## src/rtl/header_detacher_pkg.sv

```systemverilog
// Shared constants, state encoding and beat layout for the header detacher.
package header_detacher_pkg;

  localparam int unsigned DATA_W               = 128;
  localparam int unsigned KEEP_W               = DATA_W / 8;
  localparam int unsigned USER_W               = 32;
  localparam int unsigned BYTES_PER_BEAT       = DATA_W / 8;
  localparam int unsigned HEADER_BEATS         = 2;
  localparam int unsigned ROLLOVER_BYTE_OFFSET = 28;
  localparam int unsigned ROLLOVER_BYTES       = USER_W / 8;
  // Beat carrying the rollover field and the byte lane it starts on.
  localparam int unsigned ROLLOVER_BEAT        = ROLLOVER_BYTE_OFFSET / BYTES_PER_BEAT;
  localparam int unsigned ROLLOVER_LANE        = ROLLOVER_BYTE_OFFSET % BYTES_PER_BEAT;

  typedef enum logic [1:0] {
    HDR0    = 2'd0,
    HDR1    = 2'd1,
    PAYLOAD = 2'd2
  } state_e;

  // One buffered output beat; user travels with the beat so frames never mix.
  typedef struct packed {
    logic [USER_W-1:0] user;
    logic [DATA_W-1:0] data;
    logic [KEEP_W-1:0] keep;
    logic              last;
  } beat_t;

  localparam int unsigned BEAT_W = $bits(beat_t);

  // Big-endian rollover time: first wire byte lands in the top byte of the result.
  function automatic logic [USER_W-1:0] rollover_of(input logic [DATA_W-1:0] d);
    logic [USER_W-1:0] r;
    r = '0;
    for (int unsigned i = 0; i < ROLLOVER_BYTES; i++) begin
      r[USER_W-1-8*i -: 8] = d[8*(ROLLOVER_LANE+i) +: 8];
    end
    return r;
  endfunction

endpackage

```

## src/rtl/header_detacher_skid.sv

```systemverilog
// Two-entry skid buffer: registered output stage plus one overflow slot,
// with a registered input ready that drops only when both slots are occupied.
module header_detacher_skid #(
  parameter int unsigned WIDTH = 8
) (
  input  logic             clk,
  input  logic             rst,
  input  logic             in_valid_i,
  output logic             in_ready_o,
  input  logic [WIDTH-1:0] in_data_i,
  output logic             out_valid_o,
  input  logic             out_ready_i,
  output logic [WIDTH-1:0] out_data_o
);

  logic             out_valid_q, out_valid_d;
  logic [WIDTH-1:0] out_data_q,  out_data_d;
  logic             skid_valid_q, skid_valid_d;
  logic [WIDTH-1:0] skid_data_q,  skid_data_d;
  logic             ready_q,      ready_d;
  logic             push;
  logic             pop;

  // Next-state of both slots; the output slot refills from the skid slot first
  // to preserve ordering.
  always_comb begin
    out_valid_d  = out_valid_q;
    out_data_d   = out_data_q;
    skid_valid_d = skid_valid_q;
    skid_data_d  = skid_data_q;
    push         = in_valid_i & ready_q;
    pop          = out_valid_q & out_ready_i;

    if (!out_valid_q || pop) begin
      if (skid_valid_q) begin
        out_valid_d  = 1'b1;
        out_data_d   = skid_data_q;
        skid_valid_d = push;
        if (push) begin
          skid_data_d = in_data_i;
        end
      end else begin
        out_valid_d = push;
        if (push) begin
          out_data_d = in_data_i;
        end
      end
    end else if (push) begin
      skid_valid_d = 1'b1;
      skid_data_d  = in_data_i;
    end

    ready_d = ~(out_valid_d & skid_valid_d);
  end

  // Slot registers; reset empties the buffer and clears the visible payload.
  always_ff @(posedge clk or posedge rst) begin
    if (rst) begin
      out_valid_q  <= 1'b0;
      out_data_q   <= '0;
      skid_valid_q <= 1'b0;
      skid_data_q  <= '0;
      ready_q      <= 1'b0;
    end else begin
      out_valid_q  <= out_valid_d;
      out_data_q   <= out_data_d;
      skid_valid_q <= skid_valid_d;
      skid_data_q  <= skid_data_d;
      ready_q      <= ready_d;
    end
  end

  assign in_ready_o  = ready_q;
  assign out_valid_o = out_valid_q;
  assign out_data_o  = out_data_q;

endmodule

```

## src/rtl/header_detacher.sv

```systemverilog
// Strips the two-beat Time Tagger header from each frame, forwarding payload
// beats with the frame's rollover time on tuser.
module header_detacher
  import header_detacher_pkg::*;
#(
  parameter int unsigned DATA_WIDTH = 128,
  parameter int unsigned KEEP_WIDTH = (DATA_WIDTH + 7) / 8
) (
  input  logic                  clk,
  input  logic                  rst,

  input  logic                  s_axis_tvalid,
  output logic                  s_axis_tready,
  input  logic [DATA_WIDTH-1:0] s_axis_tdata,
  input  logic [KEEP_WIDTH-1:0] s_axis_tkeep,
  input  logic                  s_axis_tlast,

  output logic                  m_axis_tvalid,
  input  logic                  m_axis_tready,
  output logic [DATA_WIDTH-1:0] m_axis_tdata,
  output logic [KEEP_WIDTH-1:0] m_axis_tkeep,
  output logic                  m_axis_tlast,
  output logic [USER_W-1:0]     m_axis_tuser
);

  // Only the 128-bit datapath with a fixed header layout is implemented.
  if (DATA_WIDTH != DATA_W) begin : g_bad_data_width
    $error("header_detacher: DATA_WIDTH must be 128");
  end
  if (KEEP_WIDTH != KEEP_W) begin : g_bad_keep_width
    $error("header_detacher: KEEP_WIDTH must be DATA_WIDTH/8");
  end
  if (HEADER_BEATS != 2 || ROLLOVER_BEAT != HEADER_BEATS - 1) begin : g_bad_header
    $error("header_detacher: rollover field must sit in the last of two header beats");
  end

  state_e            state_q, state_d;
  logic [USER_W-1:0] rollover_q, rollover_d;
  logic              run_q;
  logic              in_hs;
  logic              skid_in_valid;
  logic              skid_ready;
  beat_t             in_beat;
  beat_t             out_beat;

  // Header beats are always accepted; payload beats follow buffer space.
  assign s_axis_tready = run_q & ((state_q != PAYLOAD) | skid_ready);
  assign in_hs         = s_axis_tvalid & s_axis_tready;
  assign skid_in_valid = s_axis_tvalid & run_q & (state_q == PAYLOAD);

  // Payload beat as pushed into the buffer, tagged with this frame's rollover.
  always_comb begin
    in_beat      = '0;
    in_beat.user = rollover_q;
    in_beat.data = s_axis_tdata;
    in_beat.keep = s_axis_tkeep;
    in_beat.last = s_axis_tlast;
  end

  // Frame tracking: skip two header beats, latch rollover, forward until tlast.
  always_comb begin
    state_d    = state_q;
    rollover_d = rollover_q;
    unique case (state_q)
      HDR0: begin
        if (in_hs) begin
          state_d = s_axis_tlast ? HDR0 : HDR1;
        end
      end
      HDR1: begin
        if (in_hs) begin
          if (s_axis_tlast) begin
            state_d = HDR0;
          end else begin
            state_d    = PAYLOAD;
            rollover_d = rollover_of(s_axis_tdata);
          end
        end
      end
      PAYLOAD: begin
        if (in_hs && s_axis_tlast) begin
          state_d = HDR0;
        end
      end
      default: state_d = HDR0;
    endcase
  end

  // State, rollover and run-enable registers.
  always_ff @(posedge clk or posedge rst) begin
    if (rst) begin
      state_q    <= HDR0;
      rollover_q <= '0;
      run_q      <= 1'b0;
    end else begin
      state_q    <= state_d;
      rollover_q <= rollover_d;
      run_q      <= 1'b1;
    end
  end

  header_detacher_skid #(
    .WIDTH(BEAT_W)
  ) u_skid (
    .clk        (clk),
    .rst        (rst),
    .in_valid_i (skid_in_valid),
    .in_ready_o (skid_ready),
    .in_data_i  (in_beat),
    .out_valid_o(m_axis_tvalid),
    .out_ready_i(m_axis_tready),
    .out_data_o (out_beat)
  );

  assign m_axis_tdata = out_beat.data;
  assign m_axis_tkeep = out_beat.keep;
  assign m_axis_tlast = out_beat.last;
  assign m_axis_tuser = out_beat.user;

endmodule

```

## config.mk

```make
export PLATFORM = ihp-sg13g2
export DESIGN_NAME = header_detacher
export DESIGN_NICKNAME = d
export VERILOG_FILES = /design/src/rtl/header_detacher_pkg.sv /design/src/rtl/header_detacher_skid.sv /design/src/rtl/header_detacher.sv
export SDC_FILE = /design/constraint.sdc
export NUM_CORES = 1
export LEC_CHECK = 0
export ABC_AREA = 0
export BUFFER_PORTS_ARGS = -buffer_cell sg13g2_buf_2
export CORE_MARGIN = 20
export CORE_UTILIZATION = 47
export CTS_CLUSTER_DIAMETER = 30
export DETAILED_ROUTE_END_ITERATION = 10
export GPL_TIMING_DRIVEN = 1
export PLACE_DENSITY = 0.81
export SKIP_CTS_REPAIR_TIMING = 1
export SLEW_MARGIN = 20
export SYNTH_ARGS = -nofsm -noshare
export SYNTH_HDL_FRONTEND = slang
export SYNTH_SLANG_ARGS = --single-unit
```

## constraint.sdc

```tcl
create_clock -name clk -period 8.7 [get_ports clk]
set_input_delay 1.305 -clock clk [delete_from_list [all_inputs] [get_ports clk]]
set_output_delay 1.305 -clock clk [all_outputs]
set_load 0.005 [all_outputs]
```

==> impl.org, run 1 <==
** Synth
- By area, the combinational part of the netlist is dominated by multiplexers.
- After synthesis the netlist holds a flip-flop and latch count of 392.
- Synthesized-area fraction occupied by and/or/nand/nor cells :: 8.348%
- Most used DFF post-synth :: dfrbpq_1
- After synthesis, flip-flops and latches occupy 60.72% of the total area.
- Post-synthesis cell area :: 31630 sq um
- The portion of synthesized area spent on multiplexers is 11.99%.
- Sorting the synthesized cells by how often they occur yields dfrbpq_1 (392), mux2_1 (209), inv_1 (180).
- XOR/XNOR share of the synthesized area :: 0%
- By area the synthesized netlist is led by dfrbpq_1 (61%), mux2_1 (12%), or4_1 (7.2%).
- dfrbpq_1 takes more of the synthesized area than any other cell.
- Synthesis handed over a netlist of 1478 instances.
- Net Count, Synth :: 1627
- Post-synthesis compound-gate area fraction :: 11.34%
- The number of different library cells used by synthesis comes to 24.
- Library cell with the highest instance count after synthesis :: dfrbpq_1
- Fraction of post-synthesis cell area in the top cell type by area :: 60.72%
- For this run, the number of Yosys warnings is 1.
- After synthesis, the mean cell area works out to 21.40 sq um.

** Job
- Max-capacitance violation count :: 0

** Placement
- At the end of routability-driven placement, the weighted congestion stood at 0.5336.
- Summed over all nets, the half-perimeter wirelength after detailed placement is 55480 um.
- Port buffer count :: 327

** Routing
- Vias after detailed routing :: 14299
- Wire length on Metal3 :: 29860 um
- The routed design uses 3294 um of Metal4 wire.
- For this run, design rule violations remaining after detail routing come to 0.
- Final antenna-violating net count :: 0
- Detailed-routing iteration count for the pre-antenna-repair pass :: 4
- Dividing the detail-routed wire length by the instance count gives 34.59 um.
- Summed over all layers, the routed wires come to 73910 um.
- The detailed router finished its first iteration with 1052 violations.
- In the final routing, the length of wire on Metal2 measures 40760 um.
- Using the TritonRoute via totals, the vias-per-cell ratio works out to 6.691.

** GRT
- Entering global routing, the biggest net connects 17 pins.
- The first global-routing pass estimated 110400 um of wire.
- Sum of overflow across all layers after global routing :: 0
- Total routing resource utilization after global routing :: 10.45%
- Via count of the first global-routing pass :: 14554
- Initial antenna violation count :: 0

** Floorplan
- Die X-Extent :: 299.4 um
- Standard-cell rows :: 67
- Area of the core :: 65650 sq um
- In this run the count of I/O pins placed on the die edge is 328.
- Die height :: 299.4 um
- During tapcell insertion the tool placed 0 well taps.
- The die covers 89660 sq um.
- The initial utilization of the core area, before any placement, comes to 48.19%.

** Power and ir drop
- Highest ir drop seen on vdd :: 5074 uV
- Dividing total power by cell area gives a power density of 194.5 nW/um^2.
- LEAKAGE :: 1895 nW

** Timing
- Pins over their fanout limit :: 1
- Setup repair after global routing missed its margin :: false
- Shortest period the worst path allows :: 3.059 ns
- Timing would allow up to 0.3269 GHz.
- Setup TNS :: 0 ns
- Tcrit/Tclk final :: 35.16%
- The number of max-slew violations in the final report came to 0.
- At the pin with the least slew margin, the transition time is 0.5096 ns.
- Worst clock skew :: 0.008800 ns
- Total of endpoints with negative setup slack in the final report :: 0
- Hold is met by 0.2936 ns.
- Worst slew margin relative to its limit :: 79.68%
- Final hold vios :: 0

** Finish
- Filler cells :: 2870
- Share of final-layout standard cells stronger than drive strength 1 :: 24.57%
- Relative to the synthesized area, the layout overhead comes to 32.98%.
- After the last flow step, the layout net total stands at 2198.
- The number of antenna diodes in the final layout is 0.

** Critical path
- Worst path arrival time :: 3.34 ns
- Register-to-Register Path Depth :: 10
- Data on the critical path is required at its endpoint by 8.98 ns.
- In this run the critical register-to-register path is captured at u_skid.out_data_o[80].
- Largest driver fanout on the critical path :: 8
- The worst setup path is launched from an input port.
- Capturing element type of the critical path :: register
- The startpoint identified for the worst register-to-register timing path is state_q[0].
- The setup check on the worst reg-to-reg path leaves a slack of 6.26 ns.
- Crit path kind :: in2reg

** Clock network
- Clk sinks :: 392
- Clock-pin slew of the registers on the worst-case setup and hold paths :: 0.02 ns
- Insertion delay of the later-clocked pin in the worst-skew pair :: 0.42 ns
- The longest clock path from root to sink contains 3 buffers.
- Root cell of the clock tree :: buf_8
- CTS Buf Count :: 123
- TritonCTS built the clock tree.
- Maximum level of the CTS H-tree :: 4

** Hold path
- Terminating pin of the worst hold path :: u_skid.out_data_o[148]
- In this run the most critical hold path is launched from u_skid.out_data_o[148].
- Hold/Removal Path Class :: reg2reg
- Hold Crit Depth :: 2

** Run status
- Violations in the final reports :: fanout limit
- The run finished, with violations left.
report_power, final:
group          internal [W]  total [W]  switching (W)
Sequential          0.00346    0.00375       0.000294
Combinational      0.000582    0.00114       0.000557
Clock               0.00244    0.00329       0.000849
Total               0.00648    0.00818        0.00170
layout make-up:
cell class                      instances  area [sq um]  area share (%)
Clock inverter                         54         406.4          0.9662
Multi-Input combinational cell        766         10020           23.83
Inverter                              180         979.8           2.329
Tie cell                                1         7.258         0.01725
Timing Repair Buffer                  585          4839           11.50
Clock buffer                          159          6603           15.70
Sequential cell                       392         19200           45.65
per-stage QoR:
stage | worst slack (ns) | area (sq um) | cells | total power, W | util [%]
after global routing | 5.539 | 42060 | 2137 | 0.008433 | 64.08
after floorplan | 0.5924 | 31630 | 1478 | 0.004318 | -
after CTS | 5.679 | 42060 | 2137 | 0.008196 | 64.08
after detailed placement | 5.250 | 35050 | 1924 | 0.004879 | 53.40
final | 5.641 | 42060 | 2137 | 0.008182 | 64.08
after global placement | 5.362 | 35050 | 1924 | 0.004822 | 53.40
cells by family after synthesis:
| group | Yosys count |
|---|---|
| buf+inv | 319 |
| simple gates | 197 |
| compound gates | 360 |
| other cells | 1 |
| mux | 209 |
| flops | 392 |
critical path: stages:
cell     delay [ns]
buf_2          0.07
nand3_1        0.09
nor2_1         0.09
o21ai_1        0.43
buf_1          0.28
buf_1          0.18
buf_1          0.21
buf_1          0.21
buf_1          0.17
buf_1          0.19
a22oi_1        0.11
sequential cells by signal (all words and copies together) (netlist names):
register,flops
u_skid.skid_data_q,177
u_skid.out_valid_o,1
u_skid.skid_valid_q,1
u_skid.out_data_o,177
run_q,1
u_skid.in_ready_o,1
state_q,2
rollover_q,32
worst max-delay path by stage:
stage | start | end | slack, ns
floorplan | rst | rollover_q[0] | 0.59
global route | s_axis_tvalid | u_skid.out_data_o[82] | 5.54
finish | s_axis_tvalid | u_skid.out_data_o[80] | 5.64
global placement | s_axis_tvalid | u_skid.out_data_o[91] | 5.36
detailed placement | s_axis_tvalid | u_skid.out_data_o[80] | 5.25
CTS | s_axis_tvalid | u_skid.out_data_o[80] | 5.68
metal layers:
| layer | GRT usage [%] | share of wire [%] |
|---|---|---|
| Metal4 | 0.5887 | 4.5 |
| Metal2 | 27.81 | 55 |
| Metal3 | 14.85 | 40 |
| Metal5 | 0 | 0 |
cells in the final DEF (no fill, tap or decap), drive strengths merged, types with 4 or more instances in the layout:
cell    instances
a21oi           4
a22oi         176
buf           744
dfrbpq        392
inv           234
mux2          209
nand2b         21
nor2            5
o21ai         178
or4           157
Power figures use the tool's default switching activity.
==> inputs of run 2 (changes only) <==
--- a/config.mk
+++ b/config.mk
@@ -5,14 +5,14 @@
 export SDC_FILE = /design/constraint.sdc
 export NUM_CORES = 1
 export LEC_CHECK = 0
-export ABC_AREA = 0
+export ABC_AREA = 1
 export BUFFER_PORTS_ARGS = -buffer_cell sg13g2_buf_2
 export CORE_MARGIN = 20
 export CORE_UTILIZATION = 47
 export CTS_CLUSTER_DIAMETER = 30
 export DETAILED_ROUTE_END_ITERATION = 10
 export GPL_TIMING_DRIVEN = 1
-export PLACE_DENSITY = 0.81
+export PLACE_DENSITY = 0.8
 export SKIP_CTS_REPAIR_TIMING = 1
 export SLEW_MARGIN = 20
 export SYNTH_ARGS = -nofsm -noshare
==> constraint.sdc (replaced) <==
create_clock -name clk -period 3.1 [get_ports clk]
set_input_delay 0.465 -clock clk [delete_from_list [all_inputs] [get_ports clk]]
set_output_delay 0.465 -clock clk [all_outputs]
set_load 0.005 [all_outputs]
==> run 2 against run 1 <==
Net effect:
- the run still ends with fanout limit unresolved
- register-to-register slack got worse by 5.1 ns
- combinational power increased by 110%
- sequential share of layout area decreased by 1.4 points
- largest cell class unchanged
- highest routed layer is now Metal5
==> impl.org, run 2 <==
** Finish
- Post-layout nets :: 2807 (+28%)
- The library cell used most frequently in the layout, excluding fill and tap cells, is nand2_1.
- Number of inserted diodes :: 0 (unchanged)
- Filler cells :: 3450 (+20%)
- Area taken by multi-input logic gates :: 11440 sq um (+14%)
- The fraction of final layout cells sized beyond drive strength 1 came to 24.01% (-0.56 points).
- Flip-flop and latch area :: 19200 sq um (unchanged)
- Leaving out fill and tap cells, the most frequent cells in the layout are nand2_1 (469), dfrbpq_1 (392), buf_2 (332), buf_1 (267), nand3_1 (212).
- Synthesis-to-finish area growth :: 27.16%

** Critical path
- FF-to-FF End :: u_skid.out_data_o[138]
- Register-to-Register Path Depth :: 11 (+1)
- Capturing element type of the critical path :: register
- STA classifies the critical path startpoint as a register.
- The maximum fanout count along the critical path was 8 (unchanged).
- R2r startpoint :: u_skid.skid_valid_q
- The required time at the worst-slack endpoint was 3.39 ns (-5.59 ns).
- Worst path arrival time :: 2.24 ns (-1.10 ns)
- The register-to-register setup slack is 1.15 ns (-5.11 ns).
- The worst setup path is of the reg2reg kind.

** Hold path
- Hold/Removal Path Class :: in2reg
- In this run the most critical hold path is launched from s_axis_tdata[88].
- Hold Crit Depth :: 3 (+1)
- Terminating pin of the worst hold path :: u_skid.skid_data_q[105]

** Timing
- Worst Hold Margin :: 0.2258 ns (-0.06782 ns)
- The max-fanout violation count is 1 (unchanged).
- Transition time at the pin with the least slew margin :: 0.3002 ns (-0.2094 ns)
- The final worst clock skew came to 0.009944 ns (+0.001145 ns).
- Setup repair after global routing missed its margin :: false
- The number of setup violations in the final report was 0 (unchanged).
- Peak Freq :: 0.5118 GHz
- Shortest period the worst path allows :: 1.954 ns
- The number of max-slew violations in the final report was 0 (unchanged).
- Worst slew margin relative to its limit :: 88.03% (+8.4 points)
- The setup TNS is 0 ns (unchanged).
- In the finished design, the share of the clock period the worst path needs comes to 63.03%.
- The number of endpoints with negative hold slack in the final report is 0 (unchanged).

** Clock network
- The number of clock sinks came to 392 (unchanged).
- Maximum level of the CTS H-tree :: 4 (unchanged)
- Number of buffers on the longest clock path :: 3 (unchanged)
- Clock-pin slew of the registers on the worst-case setup and hold paths :: 0.02 ns (about the same)
- CTS Buf Count :: 117 (-4.9%)
- TritonCTS built the clock tree.
- Insertion delay of the later-clocked pin in the worst-skew pair :: 0.42 ns (about the same)
- Root cell of the clock tree :: buf_8

** GRT
- Via count of the first global-routing pass :: 16062 (+10%)
- The first-pass GRT wire length was 113000 um (+2.4%).
- Initial antenna violation count :: 0 (unchanged)
- The aggregate global-route resource usage came to 9.902% (-0.55 points).
- Sum of overflow across all layers after global routing :: 0 (unchanged)
- Largest net degree at the start of global routing :: 17 (unchanged)

** Placement
- The final weighted congestion of routability-driven global placement came to 0.5776 (+8.2%).
- The detailed placement HPWL was 56360 um (+1.6%).
- The number of port buffers was 327 (unchanged).

** Run status
- The final reports fail on fanout limit.
- The flow ran to the end, but the final reports show violations.

** Routing
- Via-to-Cell Ratio :: 5.784 (-14%)
- Number of DRC markers after the initial detailed-route iteration :: 803 (-24%)
- Post-route DRC :: 0 (unchanged)
- The average detailed-routed wire length per instance was 27.09 um (-22%).
- The post-detailed-route count of antenna-violating nets is 0 (unchanged).
- The first-pass iteration count of the detailed router came to 5 (+1).
- Routed wire length :: 74350 um (+0.59%)
- Vias after detailed routing :: 15878 (+11%)

** Floorplan
- Die height :: 309.5 um (+3.4%)
- Die X-Extent :: 309.5 um (+3.4%)
- The tap cell count came to 0 (unchanged).
- The floorplan row count came to 70 (+4.5%).
- The I/O pin count was 328 (unchanged).
- The starting density of the core came to 47.90% (-0.29 points).
- The area of the core came to 71250 sq um (+8.5%).
- Full die area :: 95780 sq um (+6.8%)

** Power and ir drop
- LEAKAGE :: 2134 nW (+13%)
- The power per unit of standard cell area came to 470.9 nW/um^2 (+140%).
- The worst ir drop on vdd was 17430 uV (+240%).

** Synth
- dfrbpq_1 takes more of the synthesized area than any other cell.
- The post-synthesis net count is 2238 (+38%).
- Among all flip-flop cells after synthesis, the most frequent one is dfrbpq_1.
- Sorting the synthesized cells by how often they occur yields nand2_1 (469), dfrbpq_1 (392), nand3_1 (212).
- Top cells by area, synth :: dfrbpq_1 (56%), nand2_1 (10%), nand3_1 (5.6%)
- Number of instances in the synthesized netlist :: 2089 (+41%)
- The total of flip-flops plus latches after synthesis came to 392 (unchanged).
- Number of different library cells in the post-synthesis netlist :: 23 (-4.2%)
- The portion of synthesized cell area occupied by the leading cell type came to 56.26% (-4.5 points).
- Syn avg cell area :: 16.34 sq um (-24%)
- The post-synthesis sequential area ratio came to 56.26% (-4.5 points).
- The number of warning messages in the yosys log came to 1 (unchanged).
- The cell area after synthesis is 34130 sq um (+7.9%).
- By instance count, the leading cell after synthesis is nand2_1.

** Job
- The number of max-cap violations was 0 (unchanged).
## run 2: final cells by class
type	count	area share (%)
multi-input combinational	1361	26.35
timing repair buffer	600	11.46
clock buffer	148	14.62
tie	1	0.01672
sequential	392	44.25
inverter	185	2.349
clock inverter	58	0.9615
## run 2: report_power, final
group / internal [W] / switching (W)
registers: 0.00852 / 0.000619
clock network: 0.00659 / 0.00231
logic: 0.00117 / 0.00122
## run 2: worst max path at each step
stage / endpoint / from / cells after the start
floorplan: rollover_q[0] / rst / 1
global placement: u_skid.out_data_o[39] / s_axis_tvalid / 12
detailed placement: u_skid.out_data_o[39] / s_axis_tvalid / 12
CTS: u_skid.out_data_o[138] / u_skid.skid_valid_q / 11
global route: u_skid.out_data_o[138] / u_skid.skid_valid_q / 11
finish: u_skid.out_data_o[138] / u_skid.skid_valid_q / 11
## run 2: cell families (layout without fill, tap and decap cells)
| group | after synthesis | after routing | synth area share (%) |
|---|---|---|---|
| flip-flops | 392 | 392 | 56.26 |
| buffers and inverters | 335 | 991 | 10.21 |
| AND/OR/NAND/NOR | 1006 | 1006 | 24.07 |
| AO/OA/AOI/OAI | 355 | 355 | 9.436 |
| other | 1 | 1 | 0.02126 |
## run 2: routing by layer
layer	wire length [um]	track usage, %	up-vias
Metal2	38620	24.21	7168
Metal1	-	-	8222
Metal5	203	0.06861	-
Metal3	32780	15.88	481
Metal4	2743	0.2590	7
## run 2: worst max-delay path, stage by stage, from the launching register on
cell,delay (ns)
dfrbpq_1,0.25
buf_1,0.15
buf_1,0.21
buf_1,0.17
buf_1,0.18
buf_1,0.20
buf_1,0.17
buf_1,0.17
nor2_1,0.07
a21oi_1,0.09
nand3_1,0.10
nand2_1,0.06
## run 2: stage by stage
stage	total power, W	worst slack [ns]	util (%)	cells	cell area [sq um]
global placement	0.01145	0.9980	51.42	2539	36640
finish	0.02044	1.146	60.91	2745	43400
floorplan	0.01016	0.7333	-	2089	34140
detailed placement	0.01156	0.8950	51.42	2539	36640
global route	0.02111	0.9938	60.91	2745	43400
CTS	0.02053	1.138	60.91	2745	43400
